$ cat src/rtl/z_mon_pkg.sv
// Shared types, default widths and helpers for the z-output run monitor.
package z_mon_pkg;

    typedef enum logic {
        IDLE = 1'b0,
        RUN  = 1'b1
    } run_state_e;

    localparam int DEF_LEN_W = 4;
    localparam int DEF_CNT_W = 8;

    // Increment that sticks at max_value instead of wrapping; callers
    // truncate the result back to their own width.
    function automatic logic [31:0] sat_inc(input logic [31:0] value,
                                            input logic [31:0] max_value);
        logic [31:0] result;
        if (value >= max_value) begin
            result = max_value;
        end else begin
            result = value + 32'd1;
        end
        return result;
    endfunction

endpackage

$ cat src/rtl/z_run_reporter_slot.sv
// One-deep valid/ready holding register for a completed-run report.
// A load while full and not draining is refused and flagged on drop.
module rpt_slot #(
    parameter int W = 5
) (
    input  logic         clk,
    input  logic         rst,
    input  logic         load,
    input  logic [W-1:0] data,
    input  logic         ready,
    output logic         valid,
    output logic [W-1:0] q,
    output logic         drop
);

    logic         valid_q;
    logic         valid_d;
    logic [W-1:0] q_q;
    logic [W-1:0] q_d;

    // Next-state for the slot: a load wins when the slot is empty or draining.
    always_comb begin
        valid_d = valid_q;
        q_d     = q_q;
        if (load && (!valid_q || ready)) begin
            valid_d = 1'b1;
            q_d     = data;
        end else if (valid_q && ready) begin
            valid_d = 1'b0;
        end else begin
            valid_d = valid_q;
        end
    end

    // Slot storage with synchronous reset; payload holds while not transferred.
    always_ff @(posedge clk) begin
        if (rst) begin
            valid_q <= 1'b0;
            q_q     <= {W{1'b0}};
        end else begin
            valid_q <= valid_d;
            q_q     <= q_d;
        end
    end

    assign valid = valid_q;
    assign q     = q_q;
    assign drop  = load && valid_q && !ready;

endmodule

$ cat src/rtl/z_run_reporter.sv
// Measures runs of consecutive high samples of the detector's z output and
// emits one report per completed run, with a saturating completed-run count
// and a sticky overflow flag for reports dropped on a full slot.
module z_run_reporter
    import z_mon_pkg::*;
#(
    parameter int LEN_W = DEF_LEN_W,
    parameter int CNT_W = DEF_CNT_W
) (
    input  logic             clk,
    input  logic             rst,
    input  logic             z,
    input  logic             rpt_ready,
    output logic             rpt_valid,
    output logic [LEN_W-1:0] rpt_len,
    output logic             rpt_sat,
    output logic [CNT_W-1:0] run_count,
    output logic             overflow
);

    localparam logic [31:0] LEN_MAX = (32'd1 << LEN_W) - 32'd1;
    localparam logic [31:0] CNT_MAX = (32'd1 << CNT_W) - 32'd1;

    run_state_e       state_q;
    logic [LEN_W-1:0] len_q;
    logic             sat_q;
    logic [CNT_W-1:0] cnt_q;
    logic             ovf_q;

    logic [LEN_W-1:0] len_inc_d;
    logic [CNT_W-1:0] cnt_inc_d;
    logic             complete_s;
    logic             drop_s;
    logic [LEN_W:0]   slot_q_s;

    // Saturating increments of the length counter and completed-run counter.
    always_comb begin
        len_inc_d = LEN_W'(sat_inc(32'(len_q), LEN_MAX));
        cnt_inc_d = CNT_W'(sat_inc(32'(cnt_q), CNT_MAX));
    end

    // A run completes on the first low sample while in RUN.
    assign complete_s = (state_q == RUN) && !z;

    // Run FSM with length counter, saturation flag, run count and overflow.
    always_ff @(posedge clk) begin
        if (rst) begin
            state_q <= IDLE;
            len_q   <= {LEN_W{1'b0}};
            sat_q   <= 1'b0;
            cnt_q   <= {CNT_W{1'b0}};
            ovf_q   <= 1'b0;
        end else begin
            case (state_q)
                IDLE: begin
                    if (z) begin
                        state_q <= RUN;
                        len_q   <= LEN_W'(32'd1);
                        sat_q   <= (LEN_MAX == 32'd1);
                    end
                end
                RUN: begin
                    if (z) begin
                        len_q <= len_inc_d;
                        sat_q <= sat_q || (32'(len_inc_d) == LEN_MAX);
                    end else begin
                        state_q <= IDLE;
                        cnt_q   <= cnt_inc_d;
                    end
                end
                default: begin
                    state_q <= IDLE;
                end
            endcase
            if (drop_s) begin
                ovf_q <= 1'b1;
            end
        end
    end

    rpt_slot #(
        .W(LEN_W + 1)
    ) u_slot (
        .clk  (clk),
        .rst  (rst),
        .load (complete_s),
        .data ({sat_q, len_q}),
        .ready(rpt_ready),
        .valid(rpt_valid),
        .q    (slot_q_s),
        .drop (drop_s)
    );

    assign rpt_len   = slot_q_s[LEN_W-1:0];
    assign rpt_sat   = slot_q_s[LEN_W];
    assign run_count = cnt_q;
    assign overflow  = ovf_q;

endmodule

$ cat config.mk
export PLATFORM = ihp-sg13g2
export DESIGN_NAME = z_run_reporter
export DESIGN_NICKNAME = d
export VERILOG_FILES = /design/src/rtl/z_mon_pkg.sv /design/src/rtl/z_run_reporter_slot.sv /design/src/rtl/z_run_reporter.sv
export SDC_FILE = /design/constraint.sdc
export NUM_CORES = 1
export LEC_CHECK = 0
export ABC_AREA = 0
export BUFFER_PORTS_ARGS = -buffer_cell sg13g2_buf_1
export CORE_MARGIN = 22
export CORE_UTILIZATION = 35
export CTS_CLUSTER_SIZE = 4
export DETAILED_ROUTE_END_ITERATION = 8
export PLACE_DENSITY = 0.64
export REMOVE_ABC_BUFFERS = 1
export SLEW_MARGIN = 15
export SYNTH_ARGS = -nofsm -noshare
export SYNTH_HDL_FRONTEND = slang
export SYNTH_SLANG_ARGS = --single-unit
$ cat constraint.sdc
create_clock -name clk -period 2.5 [get_ports clk]
set_input_delay 0.375 -clock clk [delete_from_list [all_inputs] [get_ports clk]]
set_output_delay 0.375 -clock clk [all_outputs]
set_load 0.05 [all_outputs]
==> results of run 1 <==
power by group through the flow:
| stage | Sequential [mW] | Combinational, mW | Clock, mW |
|---|---|---|---|
| after floorplan | 0.471 | 0.0107 | 0 |
| after global placement | 0.468 | 0.0216 | 0 |
| after detailed placement | 0.468 | 0.0219 | 0 |
| after CTS | 0.462 | 0.0220 | 0.157 |
| after global routing | 0.462 | 0.0252 | 0.173 |
| final | 0.463 | 0.0221 | 0.151 |
worst reg2reg max path: stages, from the launching register on:
cell and delay (ns):
dfrbpq_1 0.22, nor2b_2 0.18, buf_1 0.15, nand2_1 0.15, nand2_1 0.07, a21oi_1 0.07
routing by layer:
metal   vias to the layer above  part of all wire  GRT usage
Metal2                      310              0.61     0.0973
Metal3                        2              0.39     0.0479
Metal1                      451                 -          -
Metal4                        0            0.0010          0
Metal5                        -                 0          0
final timing paths:
| path | endpoint | slack [ns] |
|---|---|---|
| worst min register to register | sat_q | 0.30 |
| worst max register to register | u_slot.q[4] | 1.54 |
| worst max-delay path | run_count[0] | 1.43 |
| worst min-delay path | sat_q | 0.30 |
area by class of cell:
class,count,area share
clock buffer,5,0.0341
clock inverter,3,0.00768
inverter,7,0.0179
multi-input combinational,75,0.313
sequential,21,0.484
tie,21,0.0717
timing repair buffer,21,0.0717
cell families (layout without fill, tap and decap cells):
group,count (synthesis),count (layout),share of synthesized area
and+or+nand+nor,52,52,0.258
buffers and inverters,9,36,0.0389
other,1,21,0.00410
AOI/OAI and AO/OA,23,23,0.118
DFF,21,21,0.581
cell usage in the layout, fill, tap and decap left out, drive strengths merged:
| cell type | count |
|---|---|
| a21oi | 17 |
| and2 | 4 |
| and3 | 1 |
| buf | 26 |
| dfrbpq | 21 |
| inv | 10 |
| nand2 | 10 |
| nand2b | 2 |
| nand3 | 11 |
| nand4 | 2 |
| nor2 | 7 |
| nor2b | 3 |
| nor3 | 10 |
| o21ai | 6 |
| or2 | 2 |
| tiehi | 21 |
metrics by stage:
stage	hold slack (ns)	instances	power, mW	utilization
floorplan	0.267	124	0.482	-
global placement	0.288	145	0.490	0.422
CTS	0.299	153	0.641	0.440
global route	0.318	153	0.661	0.440
detailed placement	0.287	145	0.490	0.422
finish	0.297	153	0.636	0.440
flip-flops by register name (all words and copies together) (netlist names):
signal,count
len_q,4
overflow,1
u_slot.valid,1
u_slot.q,5
state_q,1
sat_q,1
run_count,8
==> flow_summary.toml, run 1 <==
[status]
status = "finished clean"

[setup_path]
path_class = "reg -> out"
startpoint = "run_count[0]"
critPathCaptureType = "primary output"
cp_slowest_cell = "dfrbpq_1"
r2r_cells = 5
path_depth = 1
critPathBufInv = 1
crit_arrival_ns = 0.69
cp_top_family = "flip-flops"
r2r-start = "state_q"
crit_chain = "buf_1"
slowest_delay_ns = 0.26
crit_required_ns = 2.12
worstPathMaxFanout = 8
cp-start-kind = "flip-flop"

[cells_and_area]
insertedDiodeCount = 0
final-seq-area_sq_um = 1030
area_growth_pct = 20.1
final_area_sq_um = 2130
multi_input_area_sq_um = 666
fillCellCount = 301
final_nets = 156
drive_above_1_share = 0.0458

[cts]
numClockSinks = 21
clock_path_buffers = 2
cts_setup_buffers = 0
clock_latency_ns = 0.19
hold_buffers = 0
clkTransAtPathRegs_ns = 0.04
cts_buffers = 5
cts_tree = "built"
cts_resized = 0
root_buffer = "buf_4"
cts_max_level = 2

[place]
post-place-ws_ns = 1.28
port_buffers = 18
dpl_cell_area_sq_um = 2040
place.gp.congestion = 0.453
dpl.hpwl_mm = 2.34

[yosys]
synthTopCellsByCount = "dfrbpq_1 (21), a21oi_1 (17), nand3_1 (11), nand2_1 (10), nor3_1 (10)"
syn_area_sq_um = 1770
synth.avg_cell_area_sq_um = 16.7
synth_top_area_frac = 0.581
yosys.area.top_type = "dfrbpq_1"
synth-main-ff-cell = "dfrbpq_1"
synth_cell_types = 19
synth_area_leaders = "dfrbpq_1 (58%), a21oi_1 (8.7%), nand3_1 (5.6%)"
yosysMostFrequentCell = "dfrbpq_1"
yosys_warnings = 1
netlist_instances = 106
seq_area_frac_synth = 0.581
ys_seq_elements = 21

[route]
dr.pass1.iters = 4
wl_metal4_um = 3
wire_per_inst_um = 19.2
dr.first_iter.drc_count = 29
wirelength_metal2_mm = 1.80
vias = 763
ant_nets = 0
drc_errors = 0
routed_via_density = 4.99
wl_metal3_mm = 1.14
routed_wl_mm = 2.94

[global_routing]
antenna_found_initial = 0
grt_pass1_wl_mm = 4.76
grt_usage = 0.0347
grt_pass1_vias = 780
grt.overflow.total = 0
grt_max_degree = 9

[sta]
finalHoldViolations = 0
rsz0062_at_grt = "no"
worst_pin_slew_ns = 0.246
setup_violations = 0
post-route-period-util = 0.427
period_minus_slack_ns = 1.07
fin_setup_tns_ns = 0
slew_headroom = 0.902
setup_ws_ns = 1.43
slew_violations = 0
drv_fanout = 0
max_freq_mhz = 937
fin_skew_ns = 0.00220

[pwr]
p_sw_mw = 0.0936
pwr-share-comb = 0.035
power.share.sequential = 0.728
p_leak_nw = 175
p_int_mw = 0.542
peakVddDrop_mv = 2.55
powerDensity_nw_per_um2 = 299
p_sw_frac = 0.147
clkPwrFrac = 0.237

[floorplanning]
die_h_um = 115
boundaryPins = 19
die-width_um = 115
core_sq_um = 4830
design.die.area_sq_um = 13300
nWellTaps = 0
start_util = 0.366
rows = 18

[worst_hold_path]
holdCritStartpoint = "sat_q"
worstHoldPathCells = 2
hold_path.class = "reg -> reg"

[job]
drv_cap = 0
Note: power is estimated with default switching activity, not from simulation.
==> inputs of run 2 (changes only) <==
==> constraint.sdc (replaced) <==
create_clock -name clk -period 1.1 [get_ports clk]
set_input_delay 0.165 -clock clk [delete_from_list [all_inputs] [get_ports clk]]
set_output_delay 0.165 -clock clk [all_outputs]
set_load 0.05 [all_outputs]
==> flow_summary.toml, run 2 (synthesis gave the netlist of run 1 again) <==
[cts]
clock_latency_ns = 0.19
hold_buffers = 0
cts_buffers = 5
cts_setup_buffers = 0
cts_tree = "built"
root_buffer = "buf_4"
numClockSinks = 21
clkTransAtPathRegs_ns = 0.04
cts_resized = 0
cts_max_level = 2
clock_path_buffers = 2

[sta]
setup_violations = 0
post-route-period-util = 0.852
slew_headroom = 0.911
max_freq_mhz = 1070
finalHoldViolations = 0
fin_setup_tns_ns = 0
worst_pin_slew_ns = 0.224
slew_violations = 0
period_minus_slack_ns = 0.937
setup_ws_ns = 0.163
drv_fanout = 0
hold_slack_ns = 0.168
fin_skew_ns = 0.00254
rsz0062_at_grt = "no"

[place]
post-place-ws_ns = 0.104
dpl_cell_area_sq_um = 2040
dpl.hpwl_mm = 2.38
place.gp.congestion = 0.453
port_buffers = 18

[floorplanning]
core_sq_um = 4830
boundaryPins = 19
design.die.area_sq_um = 13300
nWellTaps = 0
start_util = 0.366
rows = 18
die_h_um = 115
die-width_um = 115

[route]
ant_nets = 0
dr.pass1.iters = 4
dr.first_iter.drc_count = 47
wire_per_inst_um = 19.5
drc_errors = 0
routed_wl_mm = 3.00
routed_via_density = 5.16
vias = 795

[cells_and_area]
area_growth_pct = 20.5
mostFrequentLayoutCell = "buf_1"
final_nets = 157
drive_above_1_share = 0.0455
fillCellCount = 322
insertedDiodeCount = 0
largest_reg_flops = 8
final_cell_mix = "buf_1 (22), dfrbpq_1 (21), tiehi (21)"
final_area_sq_um = 2130

[global_routing]
grt_pass1_wl_mm = 4.87
grt_max_degree = 9
grt_pass1_vias = 833
grt.overflow.total = 0
antenna_found_initial = 0
grt_usage = 0.0352

[setup_path]
crit_required_ns = 1.18
cp_slowest_cell = "dfrbpq_1"
path_class = "reg -> reg"
crit_arrival_ns = 1.01
worstPathMaxFanout = 7
critPathCaptureType = "flip-flop"
cp-start-kind = "flip-flop"
crit_chain = "nor2b_2 > nand3_1 > o21ai_1 > and2_1"
slowest_delay_ns = 0.24

[pwr]
p_sw_frac = 0.152
p_total_mw = 1.45
pwr-share-comb = 0.036
p_leak_nw = 170
p_int_mw = 1.23
power.share.sequential = 0.723
clkPwrFrac = 0.240
p_sw_mw = 0.221
peakVddDrop_mv = 4.41
powerDensity_nw_per_um2 = 681

[job]
drv_cap = 0

[worst_hold_path]
hold_path.class = "in -> reg"

[status]
status = "finished clean"
[run 2: cell types whose count changed in the layout (fill, tap and decap cells not counted), sizes merged]
cell,change
buf,+1
[run 2: final cells by class]
type / instances / area, sq um / share of cell area
timing repair buffer: 22 / 160 / 0.0748
clock buffer: 5 / 72.6 / 0.0340
inverter: 7 / 38.1 / 0.0179
tie: 21 / 152 / 0.0714
sequential: 21 / 1030 / 0.482
multi-input combinational: 75 / 666 / 0.312
clock inverter: 3 / 16.3 / 0.00765
[run 2: power by group through the flow]
stage	sequential [mW]	clock, mW	combinational, mW
after floorplan	1.07	0	0.0244
after global placement	1.06	0	0.0500
after detailed placement	1.06	0	0.0512
after CTS	1.05	0.360	0.0514
after global routing	1.05	0.389	0.0592
final	1.05	0.349	0.0524
[run 2: per-stage QoR]
step / utilization / cells
4_1_cts: 0.441 / 154
2_1_floorplan: - / 124
3_3_place_gp: 0.423 / 146
3_5_place_dp: 0.423 / 146
6_report: 0.441 / 154
5_1_grt: 0.441 / 154
[run 2: path summary, 6_finish.rpt]
path              slack [ns]      endpoint        start  cells past startpoint
hold reg to reg         0.30   u_slot.q[3]  u_slot.q[3]                      2
setup reg to reg        0.16  run_count[4]      state_q                      4
hold / removal          0.17      len_q[0]          rst                      2
setup / recovery        0.16  run_count[4]      state_q                      4
[run 2: per-layer routing]
layer	global-route usage	up-vias	wire (um)
Metal1	-	458	-
Metal2	0.103	331	1850
Metal3	0.0459	6	1130
Metal4	0	0	23
Metal5	0	-	0
[run 2: critical path: cells and delay by family, from the launching register on]
| family | cells | cell delay, ns |
|---|---|---|
| compound gates | 1 | 0.12 |
| simple gates | 3 | 0.47 |
| flops | 1 | 0.24 |
==> inputs of run 3 (changes only) <==
--- a/config.mk
+++ b/config.mk
@@ -7,11 +7,14 @@
 export LEC_CHECK = 0
 export ABC_AREA = 0
 export BUFFER_PORTS_ARGS = -buffer_cell sg13g2_buf_1
+export CELL_PAD_IN_SITES_DETAIL_PLACEMENT = 1
+export CELL_PAD_IN_SITES_GLOBAL_PLACEMENT = 2
 export CORE_MARGIN = 22
 export CORE_UTILIZATION = 35
 export CTS_CLUSTER_SIZE = 4
 export DETAILED_ROUTE_END_ITERATION = 8
-export PLACE_DENSITY = 0.64
+export PLACE_DENSITY = 0.87
+export RECOVER_POWER = 100
 export REMOVE_ABC_BUFFERS = 1
 export SLEW_MARGIN = 15
 export SYNTH_ARGS = -nofsm -noshare
==> flow_summary.toml, run 3 (synthesis gave the netlist of run 1 again) <==
[floorplanning]
start_util = 0.366
nWellTaps = 0
die_h_um = 115
core_sq_um = 4830
design.die.area_sq_um = 13300
rows = 18
die-width_um = 115
boundaryPins = 19

[cts]
cts_max_level = 2
cts_setup_buffers = 0
clock_path_buffers = 2
cts_resized = 0
numClockSinks = 21
root_buffer = "buf_4"
clkTransAtPathRegs_ns = 0.04
cts_buffers = 5
cts_tree = "built"
hold_buffers = 0
clock_latency_ns = 0.19

[global_routing]
grt.overflow.total = 0
antenna_found_initial = 0
grt_max_degree = 9
grt_usage = 0.0379
grt_pass1_vias = 876
grt_pass1_wl_mm = 5.26

[sta]
post-route-period-util = 0.866
fin_skew_ns = 0.00281
max_freq_mhz = 1050
period_minus_slack_ns = 0.952
rsz0062_at_grt = "no"
slew_violations = 0
fin_setup_tns_ns = 0
drv_fanout = 0
hold_slack_ns = 0.191
setup_ws_ns = 0.148
worst_pin_slew_ns = 0.248
slew_headroom = 0.901
setup_violations = 0
finalHoldViolations = 0

[route]
drc_errors = 0
routed.top_layer = "Metal4"
dr.first_iter.drc_count = 74
wl_metal3_mm = 1.47
wire_per_inst_um = 21.3
wirelength_metal2_mm = 1.83
ant_nets = 0
dr.pass1.iters = 4
routed_wl_mm = 3.30
vias = 831
wl_metal4_um = 5
routed_via_density = 5.36

[cells_and_area]
drive_above_1_share = 0.0452
final_util = 0.443
insertedDiodeCount = 0
area_growth_pct = 20.9
final_area_sq_um = 2140
largest_reg_flops = 8
fillCellCount = 373
mostFrequentLayoutCell = "buf_1"
final_nets = 158
final_cell_mix = "buf_1 (23), dfrbpq_1 (21), tiehi (21)"

[place]
dpl.hpwl_mm = 2.62
port_buffers = 18
place.gp.congestion = 0.482
post-place-ws_ns = 0.0685
dpl_cell_area_sq_um = 2050

[pwr]
peakVddDrop_mv = 3.02
powerDensity_nw_per_um2 = 681
p_leak_nw = 155

[setup_path]
slowest_delay_ns = 0.26
cp_top_family = "simple AND/OR/NAND/NOR gates"
cp-start-kind = "flip-flop"
critPathCaptureType = "flip-flop"
crit_chain = "nand2_1 > nor3_1 > a21oi_1 > nor2_1"
cp_slowest_cell = "nor3_1"
path_class = "reg -> reg"
critPathBufInv = 0
worstPathMaxFanout = 5
crit_required_ns = 1.17
crit_arrival_ns = 1.02

[status]
status = "finished clean"

[worst_hold_path]
hold_path.class = "in -> reg"

[job]
drv_cap = 0
## run 3: worst paths after layout
| kind | from | to | slack, ns | cells past startpoint |
|---|---|---|---|---|
| max | run_count[2] | run_count[7] | 0.15 | 4 |
| min | rst | state_q | 0.19 | 2 |
| max reg2reg | run_count[2] | run_count[7] | 0.15 | 4 |
| min reg2reg | u_slot.q[2] | u_slot.q[2] | 0.30 | 2 |
## run 3: per-layer routing
layer   vias to the layer above  GRT usage
Metal1                      452          -
Metal2                      375     0.0984
Metal3                        4     0.0583
Metal4                        0          0
Metal5                        -          0
## run 3: final cells by class
type	instances	area, sq um	area share
tie	21	152	0.0712
inverter	7	38.1	0.0178
timing repair buffer	23	167	0.0780
clock inverter	3	16.3	0.00763
clock buffer	5	72.6	0.0339
sequential	21	1030	0.481
multi-input combinational	75	666	0.311
## run 3: through the flow
| stage | power (mW) | cells |
|---|---|---|
| 3_3_place_gp | 1.12 | 147 |
| 5_1_grt | 1.51 | 155 |
| 4_1_cts | 1.47 | 155 |
| 2_1_floorplan | 1.09 | 124 |
| 3_5_place_dp | 1.12 | 147 |
| 6_report | 1.46 | 155 |
## run 3: report_power, final
part	switching [mW]	total, mW	internal, mW
combinational	0.0412	0.0549	0.0137
clock	0.177	0.352	0.176
sequential	0.00727	1.05	1.04
